File: src/rtl/online_div_ctrl_v3_pkg.sv
// Shared definitions for the online divider controller: signed-digit encoding,
// FSM state codes and the digit sanitiser.
package online_div_pkg;

    localparam logic [1:0] SD_POS     = 2'b10;
    localparam logic [1:0] SD_NEG     = 2'b01;
    localparam logic [1:0] SD_ZERO    = 2'b00;
    localparam logic [1:0] SD_ILLEGAL = 2'b11;

    typedef logic [2:0] state_t;

    localparam state_t S_IDLE    = 3'd0;
    localparam state_t S_REFRESH = 3'd1;
    localparam state_t S_DELAY   = 3'd2;
    localparam state_t S_ITER    = 3'd3;
    localparam state_t S_FLUSH   = 3'd4;
    localparam state_t S_DRAIN   = 3'd5;

    // The illegal 11 code is forced to zero so the datapath never sees it.
    function automatic logic [1:0] sd_sanitise(input logic [1:0] digit);
        logic [1:0] clean;
        case (digit)
            SD_POS, SD_NEG, SD_ZERO: clean = digit;
            default:                 clean = SD_ZERO;
        endcase
        return clean;
    endfunction

endpackage

File: src/rtl/online_div_ctrl_v3_sd_digit_reg.sv
// Registers the sanitised x/d digit pair for the datapath and keeps a sticky
// flag recording any illegal digit accepted since the last clear.
module sd_digit_reg
    import online_div_pkg::*;
(
    input  logic       clk,
    input  logic       asyn_reset,
    input  logic       clear,
    input  logic       load,
    input  logic       zero,
    input  logic [1:0] x_value,
    input  logic [1:0] d_value,
    output logic [1:0] x_value_comp,
    output logic [1:0] d_value_comp,
    output logic       digit_err
);

    logic illegal;

    assign illegal = (x_value == SD_ILLEGAL) || (d_value == SD_ILLEGAL);

    // Flush steps load zero digits and must not raise the error flag.
    always_ff @(posedge clk or posedge asyn_reset) begin
        if (asyn_reset) begin
            x_value_comp <= SD_ZERO;
            d_value_comp <= SD_ZERO;
            digit_err    <= 1'b0;
        end else begin
            if (load) begin
                x_value_comp <= zero ? SD_ZERO : sd_sanitise(x_value);
                d_value_comp <= zero ? SD_ZERO : sd_sanitise(d_value);
            end
            if (clear) begin
                digit_err <= 1'b0;
            end else if (load && !zero && illegal) begin
                digit_err <= 1'b1;
            end
        end
    end

endmodule

File: src/rtl/online_div_ctrl_v3.sv
// Sequencing controller for the radix-2 signed-digit online divider: digit
// intake handshake, online-delay/iteration/flush stepping and quotient re-timing.
module online_div_ctrl_v3
    import online_div_pkg::*;
#(
    parameter int PRECISION    = 64,
    parameter int ONLINE_DELAY = 3,
    parameter int ADDR_WIDTH   = 7,
    parameter int CNT_WIDTH    = 11
) (
    input  logic                  clk,
    input  logic                  asyn_reset,
    input  logic                  start,
    input  logic [1:0]            x_value,
    input  logic [1:0]            d_value,
    input  logic                  in_valid,
    output logic                  in_ready,
    input  logic [1:0]            q_value,
    output logic [1:0]            x_value_comp,
    output logic [1:0]            d_value_comp,
    output logic                  enable,
    output logic                  refresh,
    output logic [CNT_WIDTH-1:0]  counter,
    output logic [ADDR_WIDTH-1:0] wr_addr,
    output logic [1:0]            q_out,
    output logic                  q_valid,
    output logic                  busy,
    output logic                  done,
    output logic                  digit_err
);

    localparam logic [CNT_WIDTH-1:0] LAST_DELAY  =
        CNT_WIDTH'((ONLINE_DELAY > 0) ? ONLINE_DELAY - 1 : 0);
    localparam logic [CNT_WIDTH-1:0] LAST_ACCEPT = CNT_WIDTH'(PRECISION - 1);
    localparam logic [CNT_WIDTH-1:0] LAST_STEP   = CNT_WIDTH'(PRECISION + ONLINE_DELAY - 1);

    state_t               state;
    state_t               next_state;
    logic [CNT_WIDTH-1:0] step_cnt;
    logic                 accept;
    logic                 flushing;
    logic                 issue;
    logic                 q_take;

    assign in_ready = (state == S_DELAY) || (state == S_ITER);
    assign accept   = in_ready && in_valid;
    assign flushing = (state == S_FLUSH);
    assign issue    = accept || flushing;
    assign refresh  = (state == S_REFRESH);
    assign busy     = (state != S_IDLE);
    assign wr_addr  = counter[ADDR_WIDTH-1:0];
    // Steps before the online delay produce no quotient digit.
    assign q_take   = enable && (int'(counter) >= ONLINE_DELAY);

    always_comb begin
        next_state = state;
        case (state)
            S_IDLE: begin
                if (start) next_state = S_REFRESH;
            end
            S_REFRESH: begin
                next_state = (ONLINE_DELAY == 0) ? S_ITER : S_DELAY;
            end
            S_DELAY: begin
                if (accept && step_cnt == LAST_DELAY) next_state = S_ITER;
            end
            S_ITER: begin
                if (accept && step_cnt == LAST_ACCEPT)
                    next_state = (ONLINE_DELAY == 0) ? S_DRAIN : S_FLUSH;
            end
            S_FLUSH: begin
                if (step_cnt == LAST_STEP) next_state = S_DRAIN;
            end
            S_DRAIN: begin
                if (done) next_state = S_IDLE;
            end
            default: next_state = S_IDLE;
        endcase
    end

    // A step issued this cycle is strobed to the datapath next cycle; its
    // quotient digit is captured at the end of that strobe cycle.
    always_ff @(posedge clk or posedge asyn_reset) begin
        if (asyn_reset) begin
            state    <= S_IDLE;
            step_cnt <= '0;
            enable   <= 1'b0;
            counter  <= '0;
            q_out    <= SD_ZERO;
            q_valid  <= 1'b0;
            done     <= 1'b0;
        end else begin
            state  <= next_state;
            enable <= issue;
            if (refresh) begin
                step_cnt <= '0;
                counter  <= '0;
            end else if (issue) begin
                step_cnt <= step_cnt + CNT_WIDTH'(1);
                counter  <= step_cnt;
            end
            q_valid <= q_take;
            if (q_take) q_out <= q_value;
            done <= enable && (counter == LAST_STEP);
        end
    end

    sd_digit_reg u_digit_reg (
        .clk          (clk),
        .asyn_reset   (asyn_reset),
        .clear        (refresh),
        .load         (issue),
        .zero         (flushing),
        .x_value      (x_value),
        .d_value      (d_value),
        .x_value_comp (x_value_comp),
        .d_value_comp (d_value_comp),
        .digit_err    (digit_err)
    );

endmodule

File: config.mk
export PLATFORM = ihp-sg13g2
export DESIGN_NAME = online_div_ctrl_v3
export DESIGN_NICKNAME = d
export VERILOG_FILES = /design/src/rtl/online_div_ctrl_v3_pkg.sv /design/src/rtl/online_div_ctrl_v3_sd_digit_reg.sv /design/src/rtl/online_div_ctrl_v3.sv
export SDC_FILE = /design/constraint.sdc
export NUM_CORES = 1
export LEC_CHECK = 0
export BUFFER_PORTS_ARGS = -buffer_cell sg13g2_buf_2
export CORE_MARGIN = 20
export CORE_UTILIZATION = 35
export DETAILED_ROUTE_END_ITERATION = 8
export PLACE_DENSITY = 0.69
export SYNTH_ARGS = -nofsm -noshare
export SYNTH_HDL_FRONTEND = slang
export SYNTH_SLANG_ARGS = --single-unit
File: constraint.sdc
create_clock -name clk -period 1 [get_ports clk]
set_input_delay 0.2 -clock clk [delete_from_list [all_inputs] [get_ports clk]]
set_output_delay 0.2 -clock clk [all_outputs]
set_load 0.01 [all_outputs]
==> results of run 1 <==
## cell usage after synthesis, types with 2 or more instances
master | count | area (um^2)
nor3_1 | 5 | 45.4
nand3_1 | 2 | 18.1
buf_1 | 11 | 79.8
o21ai_1 | 11 | 99.8
a22oi_1 | 6 | 65.1
nor2b_1 | 2 | 18.1
a221oi_1 | 2 | 29.0
dfrbpq_1 | 35 | 1710
nand4_1 | 5 | 54.4
nand2_1 | 28 | 203
nand3b_1 | 10 | 127
buf_4 | 2 | 29.0
nor4_1 | 4 | 43.5
xnor2_1 | 6 | 87.1
or2_1 | 3 | 27.2
inv_1 | 8 | 43.5
and2_1 | 5 | 45.4
a21oi_1 | 11 | 99.8
nor2_1 | 17 | 123
nor3_2 | 2 | 32.7
mux2_1 | 2 | 36.3
## routing by layer
layer	vias to the layer above	GRT usage (%)	part of all wire, %
Metal5	-	0	0
Metal4	0	0	3.6
Metal3	63	7.47	41
Metal2	747	13.4	55
Metal1	863	-	-
## critical path, stage by stage (launching register included)
cell and delay (ns):
dfrbpq_2 0.21, nand4_1 0.16, buf_1 0.13, buf_1 0.09, nor2_1 0.06, nand3_1 0.11
xor2_1 0.12, nor2_1 0.06
## final timing paths
path | slack, ns | start | to | cells after the start
hold reg to reg | 0.29 | u_digit_reg.d_value_comp[0] | u_digit_reg.d_value_comp[0] | 2
hold / removal | 0.16 | d_value[1] | u_digit_reg.d_value_comp[1] | 3
setup reg to reg | -0.06 | step_cnt[3] | step_cnt[7] | 7
max in group asynchronous | 0.53 | asyn_reset | state[2] | 3
setup / recovery | -0.06 | step_cnt[3] | step_cnt[7] | 7
min in group asynchronous | 0.25 | asyn_reset | step_cnt[3] | 2
## stage by stage
| stage | std cells | power (mW) | TNS [ns] | instance area (um^2) |
|---|---|---|---|---|
| floorplan | 189 | 2.87 | 0 | 3180 |
| global placement | 260 | 3.24 | 0 | 3770 |
| detailed placement | 260 | 3.26 | 0 | 3770 |
| CTS | 282 | 3.98 | -0.138 | 4100 |
| global route | 290 | 4.25 | -2.08 | 4360 |
| finish | 290 | 4.07 | -0.512 | 4360 |
## cell type report
class / instances / area share (%)
Multi-Input combinational cell: 129 / 31.8
Inverter: 10 / 1.66
Timing Repair Buffer: 102 / 23.4
Clock buffer: 9 / 3.00
Clock inverter: 5 / 0.624
Sequential cell: 35 / 39.5
## logic make-up (layout without fill, tap and decap cells)
logic type,Yosys count,in the layout,share of synthesized area [%]
buffers and inverters,25,126,6.39
AOI/OAI and AO/OA,31,31,9.63
DFF,35,35,53.9
xor gates and xnor gates,7,7,3.19
and+or+nand+nor,89,89,25.7
muxes,2,2,1.14
## state kept, by name, summed over array words and instances (netlist names)
name and cells:
u_digit_reg.digit_err 1, step_cnt 11, u_digit_reg.d_value_comp 2, done 1, counter 11, q_out 2
u_digit_reg.x_value_comp 2, q_valid 1, enable 1, state 3
## repair_timing
action,CTS,global route
resized for setup,22,28
setup endpoints to repair,6,30
hold endpoints to repair,0,0
pin swaps,11,19
setup buffers,8,11
## power by group through the flow
stage          logic, mW  registers, mW  clock network (mW)
6_report           0.967           2.42               0.686
5_1_grt             1.06           2.44               0.757
4_1_cts            0.877           2.40               0.702
3_5_place_dp       0.836           2.42                   0
3_3_place_gp       0.826           2.41                   0
2_1_floorplan      0.398           2.47                   0
==> results.md, run 1 <==
* Status: finished, violations left
* Failing checks: setup timing
* GRT overflow at 0
* FILL cells at 503
* Highest Clock Rate at 0.943 GHz
* Yosys reg bits at 35
* Root Driver: buf_4
* CP startpoint kind: flop
* H-Tree Depth at 3
* Clock share of power at 16.8%
* Hold Fails Final Rpt at 0
* Pleak at 293 nW
* Comb pwr share at 23.7%
* Die H at 135 um
* Worst EP arrival at 1.16 ns
* P per Cell Area at 935 nW/um^2
* Ys flop type: dfrbpq_1
* Post-route ant nets at 0
* Metal4 WL post-DR at 246 um
* Syn avg cell area at 16.8 um^2
* Fraction of layout cells with a size suffix above 1 at 36.2%
* Critical Path Sink Type: flop
* 1st-pass router iterations at 4
* Final setup vio count at 19
* Final WS setup at -0.0604 ns
* Fin util at 50.6%
* Tap Count at 0
* Row Count at 24
* DR vias at 1673
* Cts hold-fix bufs at 0
* Unrepaired setup endpoints after global routing: true
* Hold_ws at 0.159 ns
* Switching pwr at 0.994 mW
* Area Overhead vs Synth at 37.1%
* Final Max Slew Viols at 0
* Commonest non-fill, non-tap cells in the layout: buf_2, buf_1, dfrbpq_1
* Final cycle utilization of the critical path at 106%
* Gate Count Post-Synth at 189
* Dpl hpwl at 4990 um
* I/O pin cnt at 41
* DR WL Metal3 at 2860 um
* Rel. slew slack at 92.3%
* Largest net degree at the start of global routing at 9
* Storage element area at 1720 um^2
* Synth Warn # at 1
* Seq pwr share at 59.4%
* Netlist cell types at 33
* Clock skew at 0.00832 ns
* Commonest non-fill, non-tap cell in the layout: buf_2
* Clk slew on worst S/H paths at 0.05 ns
* Initial cell density of the core at 36.9%
* Max-fanout violation count at 0
* WL Metal2 at 3790 um
* Final WL at 6890 um
* Crit path time final at 1.06 ns
* Peak VDD IR at 8.04 mV
* First-pass GRT wire length at 9960 um
* Clock Latency Late Sink at 0.22 ns
* Critical Path RT at 1.10 ns
* Worst min path class: input pin to flop
* Max-cap violation count at 0
* CTS tree: done
* Longest Clk Path Bufs at 2
* Multi-input logic area at 1390 um^2
* Global placement routability congestion at 0.461
* Die ar. at 18300 um^2
* Die W at 135 um
* Syn Nets at 199
* Mapped cell area at 3180 um^2
* Sinks on Clock Net at 35
* # DRC at 0
* Int Pwr at 3.08 mW
* Sw Share at 24.4%
* Num CTS Buffers at 9
* Via/cell ratio at 5.77
* Core Box Area at 8620 um^2
* Post-synthesis sequential area ratio at 53.9%
* Critical path type: flop to flop
* Initial antenna violation count at 0
* Drt wl/cell at 23.8 um
* Ant diodes at 0
* CP max FO at 3
* Vias in the first global route at 1599
* Worst-Margin Slew at 0.194 ns
* Post-layout nets at 297
* Drt initial violations at 89
* DP Worst Slack at 0.0165 ns
* Gr usage total at 5.03%
* Port Buffers at 40
(Power assumes the default switching activity.)
==> run 2: changes to the inputs <==
- CORE_MARGIN: 20 -> not set
==> run 2 against run 1 <==
  * The run still ends with setup timing unresolved
  * Clock power down 2%
  * Cell count decreased by 0.34%
  * Critical path depth down 3
  * Maximum frequency grew 5.7%
  * Sequential power about the same
  * Global-route usage is essentially flat
  * Non-clock buffer count decreased by 1
  * Final area shrank 4.4%
  * Flip-flop and latch count did not move
  * Total power decreased by 2.1%
  * Clock-buffer cell count unchanged
  * Critical path type is now flop to output pin
  * Highest routed layer unchanged
==> results.md, run 2 (synthesis results as in run 1) <==
* Status: finished, violations left
* Failing checks: setup timing
* Tap Count at 0
* Post-Place Cells at 259
* GRT overflow at 0
* Seq pwr share at 60.2%
* Critical Path Sink Type: output pin
* Max-fanout violation count at 0
* Drt initial violations at 69
* Rel. slew slack at 91.4%
* Clk slew on worst S/H paths at 0.04 ns
* Max-cap violation count at 0
* # DRC at 0
* Clock Latency Late Sink at 0.22 ns
* Global placement routability congestion at 0.494
* Post-route cell area at 4170 um^2
* Final Non-Filler Cells at 289
* Final WS setup at -0.00337 ns
* Largest net degree at the start of global routing at 9
* Final cycle utilization of the critical path at 100%
* Clock skew at 0.00558 ns
* Commonest non-fill, non-tap cell in the layout: buf_2
* Worst EP arrival at 0.80 ns
* Pleak at 300 nW
* Worst min path class: input pin to flop
* Sw Share at 23.6%
* H-Tree Depth at 3
* Storage element area at 1720 um^2
* Longest Clk Path Bufs at 2
* Vias in the first global route at 1547
* Final WL at 6350 um
* Dpl hpwl at 4830 um
* Path depth of the worst reg2reg path at 6
* Critical path type: flop to output pin
* Largest regs: counter x11, step_cnt x11, state x3
* Via/cell ratio at 5.48
* Flop2flop setup slack at -0.003 ns
* DR vias at 1584
* Cts hold-fix bufs at 0
* Root Driver: buf_4
* Gr usage total at 5.05%
* 1st-pass router iterations at 4
* Initial antenna violation count at 0
* Post-route ant nets at 0
* Core Box Area at 8620 um^2
* Switching pwr at 0.940 mW
* Highest Clock Rate at 0.997 GHz
* Fin util at 48.3%
* Comb pwr share at 22.9%
* Die H at 130 um
* P per Cell Area at 957 nW/um^2
* First-pass GRT wire length at 9760 um
* Worst-Margin Slew at 0.216 ns
* Area Overhead vs Synth at 31.0%
* Hold Fails Final Rpt at 0
* Port Buffers at 40
* Post-layout nets at 296
* Critical Path RT at 0.80 ns
* Num CTS Buffers at 9
* Die W at 130 um
* I/O pin cnt at 41
* Die ar. at 17000 um^2
* CTS tree: done
* Initial cell density of the core at 36.9%
* Crit path time final at 1.00 ns
* Commonest non-fill, non-tap cells in the layout: buf_2, buf_1, dfrbpq_1
* Drt wl/cell at 22.0 um
* Final Max Slew Viols at 0
* CP max FO at 6
* Ant diodes at 0
* Sinks on Clock Net at 35
* Final setup vio count at 1
* Row Count at 24
* Fraction of layout cells with a size suffix above 1 at 31.1%
* Unrepaired setup endpoints after global routing: true
* Hold-critical path depth at 2
* Int Pwr at 3.05 mW
* Multi-input logic area at 1330 um^2
* CP startpoint kind: flop
* Clock share of power at 16.9%
* Peak VDD IR at 8.84 mV
* FILL cells at 513
* Area after DPL at 3760 um^2
-- run 2: cell types whose count changed in the layout (fill, tap and decap cells not counted), sizes merged --
cell / previous run / this run
buf: 111 / 110
-- run 2: worst max-delay path: stages (launching register included) --
cell,delay (ns)
dfrbpq_2,0.19
inv_2,0.04
buf_2,0.11
and2_2,0.16
buf_8,0.09
-- run 2: path summary, 6_finish.rpt --
check,start,to
hold reg to reg,u_digit_reg.d_value_comp[0],u_digit_reg.d_value_comp[0]
min in group asynchronous,asyn_reset,counter[0]
setup reg to reg,state[1],step_cnt[4]
setup / recovery,state[2],refresh
hold / removal,q_value[1],q_out[1]
max in group asynchronous,asyn_reset,counter[5]
-- run 2: power groups by stage --
stage	Combinational [mW]	Sequential, mW	Clock [mW]
6_report	0.912	2.40	0.675
5_1_grt	1.01	2.43	0.753
4_1_cts	0.872	2.40	0.691
3_5_place_dp	0.846	2.41	0
3_3_place_gp	0.836	2.41	0
2_1_floorplan	0.398	2.47	0
-- run 2: through the flow --
step                      power [mW]  setup WS (ns)  TNS [ns]  hold slack (ns)
after floorplan                 2.87         0.0234         0            0.296
after global placement          3.25       -0.00333  -0.00333            0.286
after detailed placement        3.26        -0.0173   -0.0198            0.286
after CTS                       3.96        -0.0208   -0.0319            0.160
after global routing            4.19        -0.0826    -0.715            0.154
final                           3.99       -0.00337  -0.00337            0.171
-- run 2: per-layer routing --
metal	vias to the layer above	global-route usage (%)	wire, um
Metal1	868	-	-
Metal2	698	13.2	3540
Metal3	18	7.69	2720
Metal4	0	0	83
Metal5	-	0	0
-- run 2: layout make-up --
type	instances	share of cell area [%]
multi-input cells	129	32.0
clock inverters	5	0.653
flip-flops and latches	35	41.3
clock buffers	9	3.13
repair buffers	101	21.2
inverters	10	1.74
-- run 2: timing repair --
| action | in CTS | in global routing |
|---|---|---|
| pin swaps | 3 | 9 |
| endpoints found under the setup margin | 8 | 27 |
| gates resized for setup | 7 | 21 |
| setup buffers | 4 | 13 |
==> run 3: changes to the inputs <==
- CELL_PAD_IN_SITES_DETAIL_PLACEMENT: not set -> 1
- CELL_PAD_IN_SITES_GLOBAL_PLACEMENT: not set -> 2
- CORE_UTILIZATION: 35 -> 32
- PLACE_DENSITY: 0.69 -> 0.88
- SYNTH_HIERARCHICAL: not set -> 1
==> run 3 against run 2 <==
  * The run still ends with setup timing unresolved
  * Sequential power grew 3%
  * Non-clock buffer count rose by 6
  * Global-route usage grew 0.61 points
  * Sequential share of layout area fell by 0.60 points
  * Final area increased by 1.7%
  * Die area up 5.6%
  * Area after synthesis down 1.5%
  * Core utilization is 2.8 points lower
  * Combinational power is 11% higher
  * Worst setup slack worse by 0.13 ns
==> results.md, run 3 <==
* Post-route cell area at 4240 um^2
* Longest Clk Path Bufs at 2
* Critical Path Sink: step_cnt[10]
* Status: finished, violations left
* 1st-pass router iterations at 4
* DR vias at 1608
* I/O pin cnt at 41
* Yosys reg bits at 35
* Global placement routability congestion at 0.498
* Max-fanout violation count at 0
* Syn Nets at 197
* Largest net degree at the start of global routing at 9
* Worst-Margin Slew at 0.191 ns
* Simple-Gate Fraction of Synth Area at 23.9%
* Sinks on Clock Net at 35
* Synth Warn # at 4
* Worst EP arrival at 1.24 ns
* Commonest non-fill, non-tap cells in the layout: buf_2, buf_1, dfrbpq_1
* Path depth of the worst reg2reg path at 7
* CP startpoint kind: flop
* Die H at 134 um
* Post-synthesis sequential area ratio at 54.8%
* Rel. slew slack at 92.4%
* Area after DPL at 3720 um^2
* Critical Path RT at 1.10 ns
* Xor and xnor fraction of the mapped netlist area at 4.64%
* Die W at 134 um
* Highest Clock Rate at 0.882 GHz
* Failing checks: setup timing
* CP max FO at 8
* Post-Place Cells at 260
* Final Max Slew Viols at 0
* Vias in the first global route at 1756
* Final WL at 7330 um
* GRT overflow at 0
* P per Cell Area at 981 nW/um^2
* RR Startpoint: state[1]
* Largest family of logic cells by synthesized area: simple AND/OR/NAND/NOR gates
* Dpl hpwl at 5210 um
* Die ar. at 17900 um^2
* Port Buffers at 40
* Setup_tns at -1.62 ns
* Fraction of layout cells with a size suffix above 1 at 32.1%
* Ys flop type: dfrbpq_1
* Clock skew at 0.00849 ns
* Drt initial violations at 75
* First-pass GRT wire length at 11100 um
* Largest regs: counter x11, step_cnt x11, state x3
* Final WS setup at -0.134 ns
* Gr usage total at 5.66%
* Overall Power at 4.16 mW
* CTS tree: done
* Area Overhead vs Synth at 35.3%
* Root Driver: buf_4
* Gate Count Post-Synth at 187
* Mapped cell area at 3130 um^2
* Initial antenna violation count at 0
* Critical path type: flop to flop
* Max-cap violation count at 0
* Final setup vio count at 31
* Peak VDD IR at 7.77 mV
* Hold_ws at 0.167 ns
* Num CTS Buffers at 9
* Fin util at 45.6%
* H-Tree Depth at 3
* Crit path time final at 1.13 ns
* Netlist cell types at 29
* Ant diodes at 0
* Critical Path Sink Type: flop
* Worst reg2reg path endpoint: step_cnt[10]
* Initial cell density of the core at 33.7%
* Compound-gate portion of the synthesized area at 9.15%
* Synth area leader: dfrbpq_1
* Final cycle utilization of the critical path at 113%
* Top post-synthesis cells by area: dfrbpq_1, nand2_1, a21oi_1, nand2b_1, nor2_1
* Core Box Area at 9300 um^2
* DP Worst Slack at -0.0687 ns
* Count leader, synth: dfrbpq_1
* FILL cells at 679
* Via/cell ratio at 5.49
* Post-route ant nets at 0
* Flop2flop setup slack at -0.13 ns
* Row Count at 25
* CP startpoint: state[1]
* Clk slew on worst S/H paths at 0.04 ns
* Unrepaired setup endpoints after global routing: true
* Syn avg cell area at 16.7 um^2
* # DRC at 0
* Worst min path class: input pin to flop
* Drt wl/cell at 25.0 um
* Commonest non-fill, non-tap cell in the layout: buf_2
* Tap Count at 0
* Post-synth top cells: dfrbpq_1, nand2_1, a21oi_1
* Final Non-Filler Cells at 293
* Synth top area share at 54.8%
* Pleak at 308 nW
* Hold Fails Final Rpt at 0
* Post-layout nets at 300
* Mux cell area share after synthesis at 1.16%
* Clock Latency Late Sink at 0.23 ns
[run 3: cell count changes in the layout (fill, tap and decap cells not counted), sizes merged, moves of 4 or more]
cell / delta
a21oi: +4
buf: +6
nor3: -6
nand3b: -8
xor2: +5
nor2b: +4
nand2b: +12
[run 3: power by group]
group | internal [mW] | total (mW) | switching (mW)
Clock | 0.344 | 0.685 | 0.340
Combinational | 0.499 | 1.01 | 0.513
Sequential | 2.31 | 2.46 | 0.148
Total | 3.16 | 4.16 | 1.00
[run 3: area by class of cell]
cell class                 count  area (um^2)  share of cell area, %
clock buffer                   9          131                   3.08
clock inverter                 5         27.2                  0.642
inverter                       9         52.6                   1.24
multi-input combinational    128         1280                   30.2
sequential                    35         1730                   40.7
timing repair buffer         107         1020                   24.1
[run 3: timing repair]
action	4_1_cts	5_1_grt
pin swaps	4	13
setup endpoints to repair	23	35
hold buffers	0	0
gates resized for setup	15	29
cloned	0	0
setup buffers	8	14
[run 3: routing by layer]
metal / GRT usage (%) / vias to the layer above / wire length, um
Metal2: 14.4 / 737 / 4090
Metal4: 0.184 / 0 / 221
Metal1: - / 853 / -
Metal3: 8.73 / 18 / 3020
Metal5: 0 / - / 0
[run 3: cells by family after synthesis]
| family | Yosys count |
|---|---|
| and+or+nand+nor | 86 |
| buffers and inverters | 24 |
| muxes | 2 |
| AOI/OAI and AO/OA | 30 |
| DFF | 35 |
| xor gates and xnor gates | 10 |
[run 3: how the worst min path moves through the flow]
stage               slack [ns]  depth (start not counted)                           to                   startpoint
floorplan                 0.28                          1                 step_cnt[10]                 step_cnt[10]
global placement          0.28                          2  u_digit_reg/x_value_comp[1]  u_digit_reg/x_value_comp[1]
detailed placement        0.28                          2  u_digit_reg/x_value_comp[0]  u_digit_reg/x_value_comp[0]
CTS                       0.16                          3  u_digit_reg/x_value_comp[0]                   x_value[0]
global route              0.15                          3  u_digit_reg/d_value_comp[0]                   d_value[0]
finish                    0.17                          3  u_digit_reg/x_value_comp[0]                   x_value[0]
[run 3: critical path: stages (launching register included)]
cell	delay [ns]
dfrbpq_2	0.22
nor2b_2	0.14
a22oi_1	0.12
inv_2	0.12
buf_8	0.10
nand4_1	0.17
nand3b_1	0.09
o21ai_1	0.06
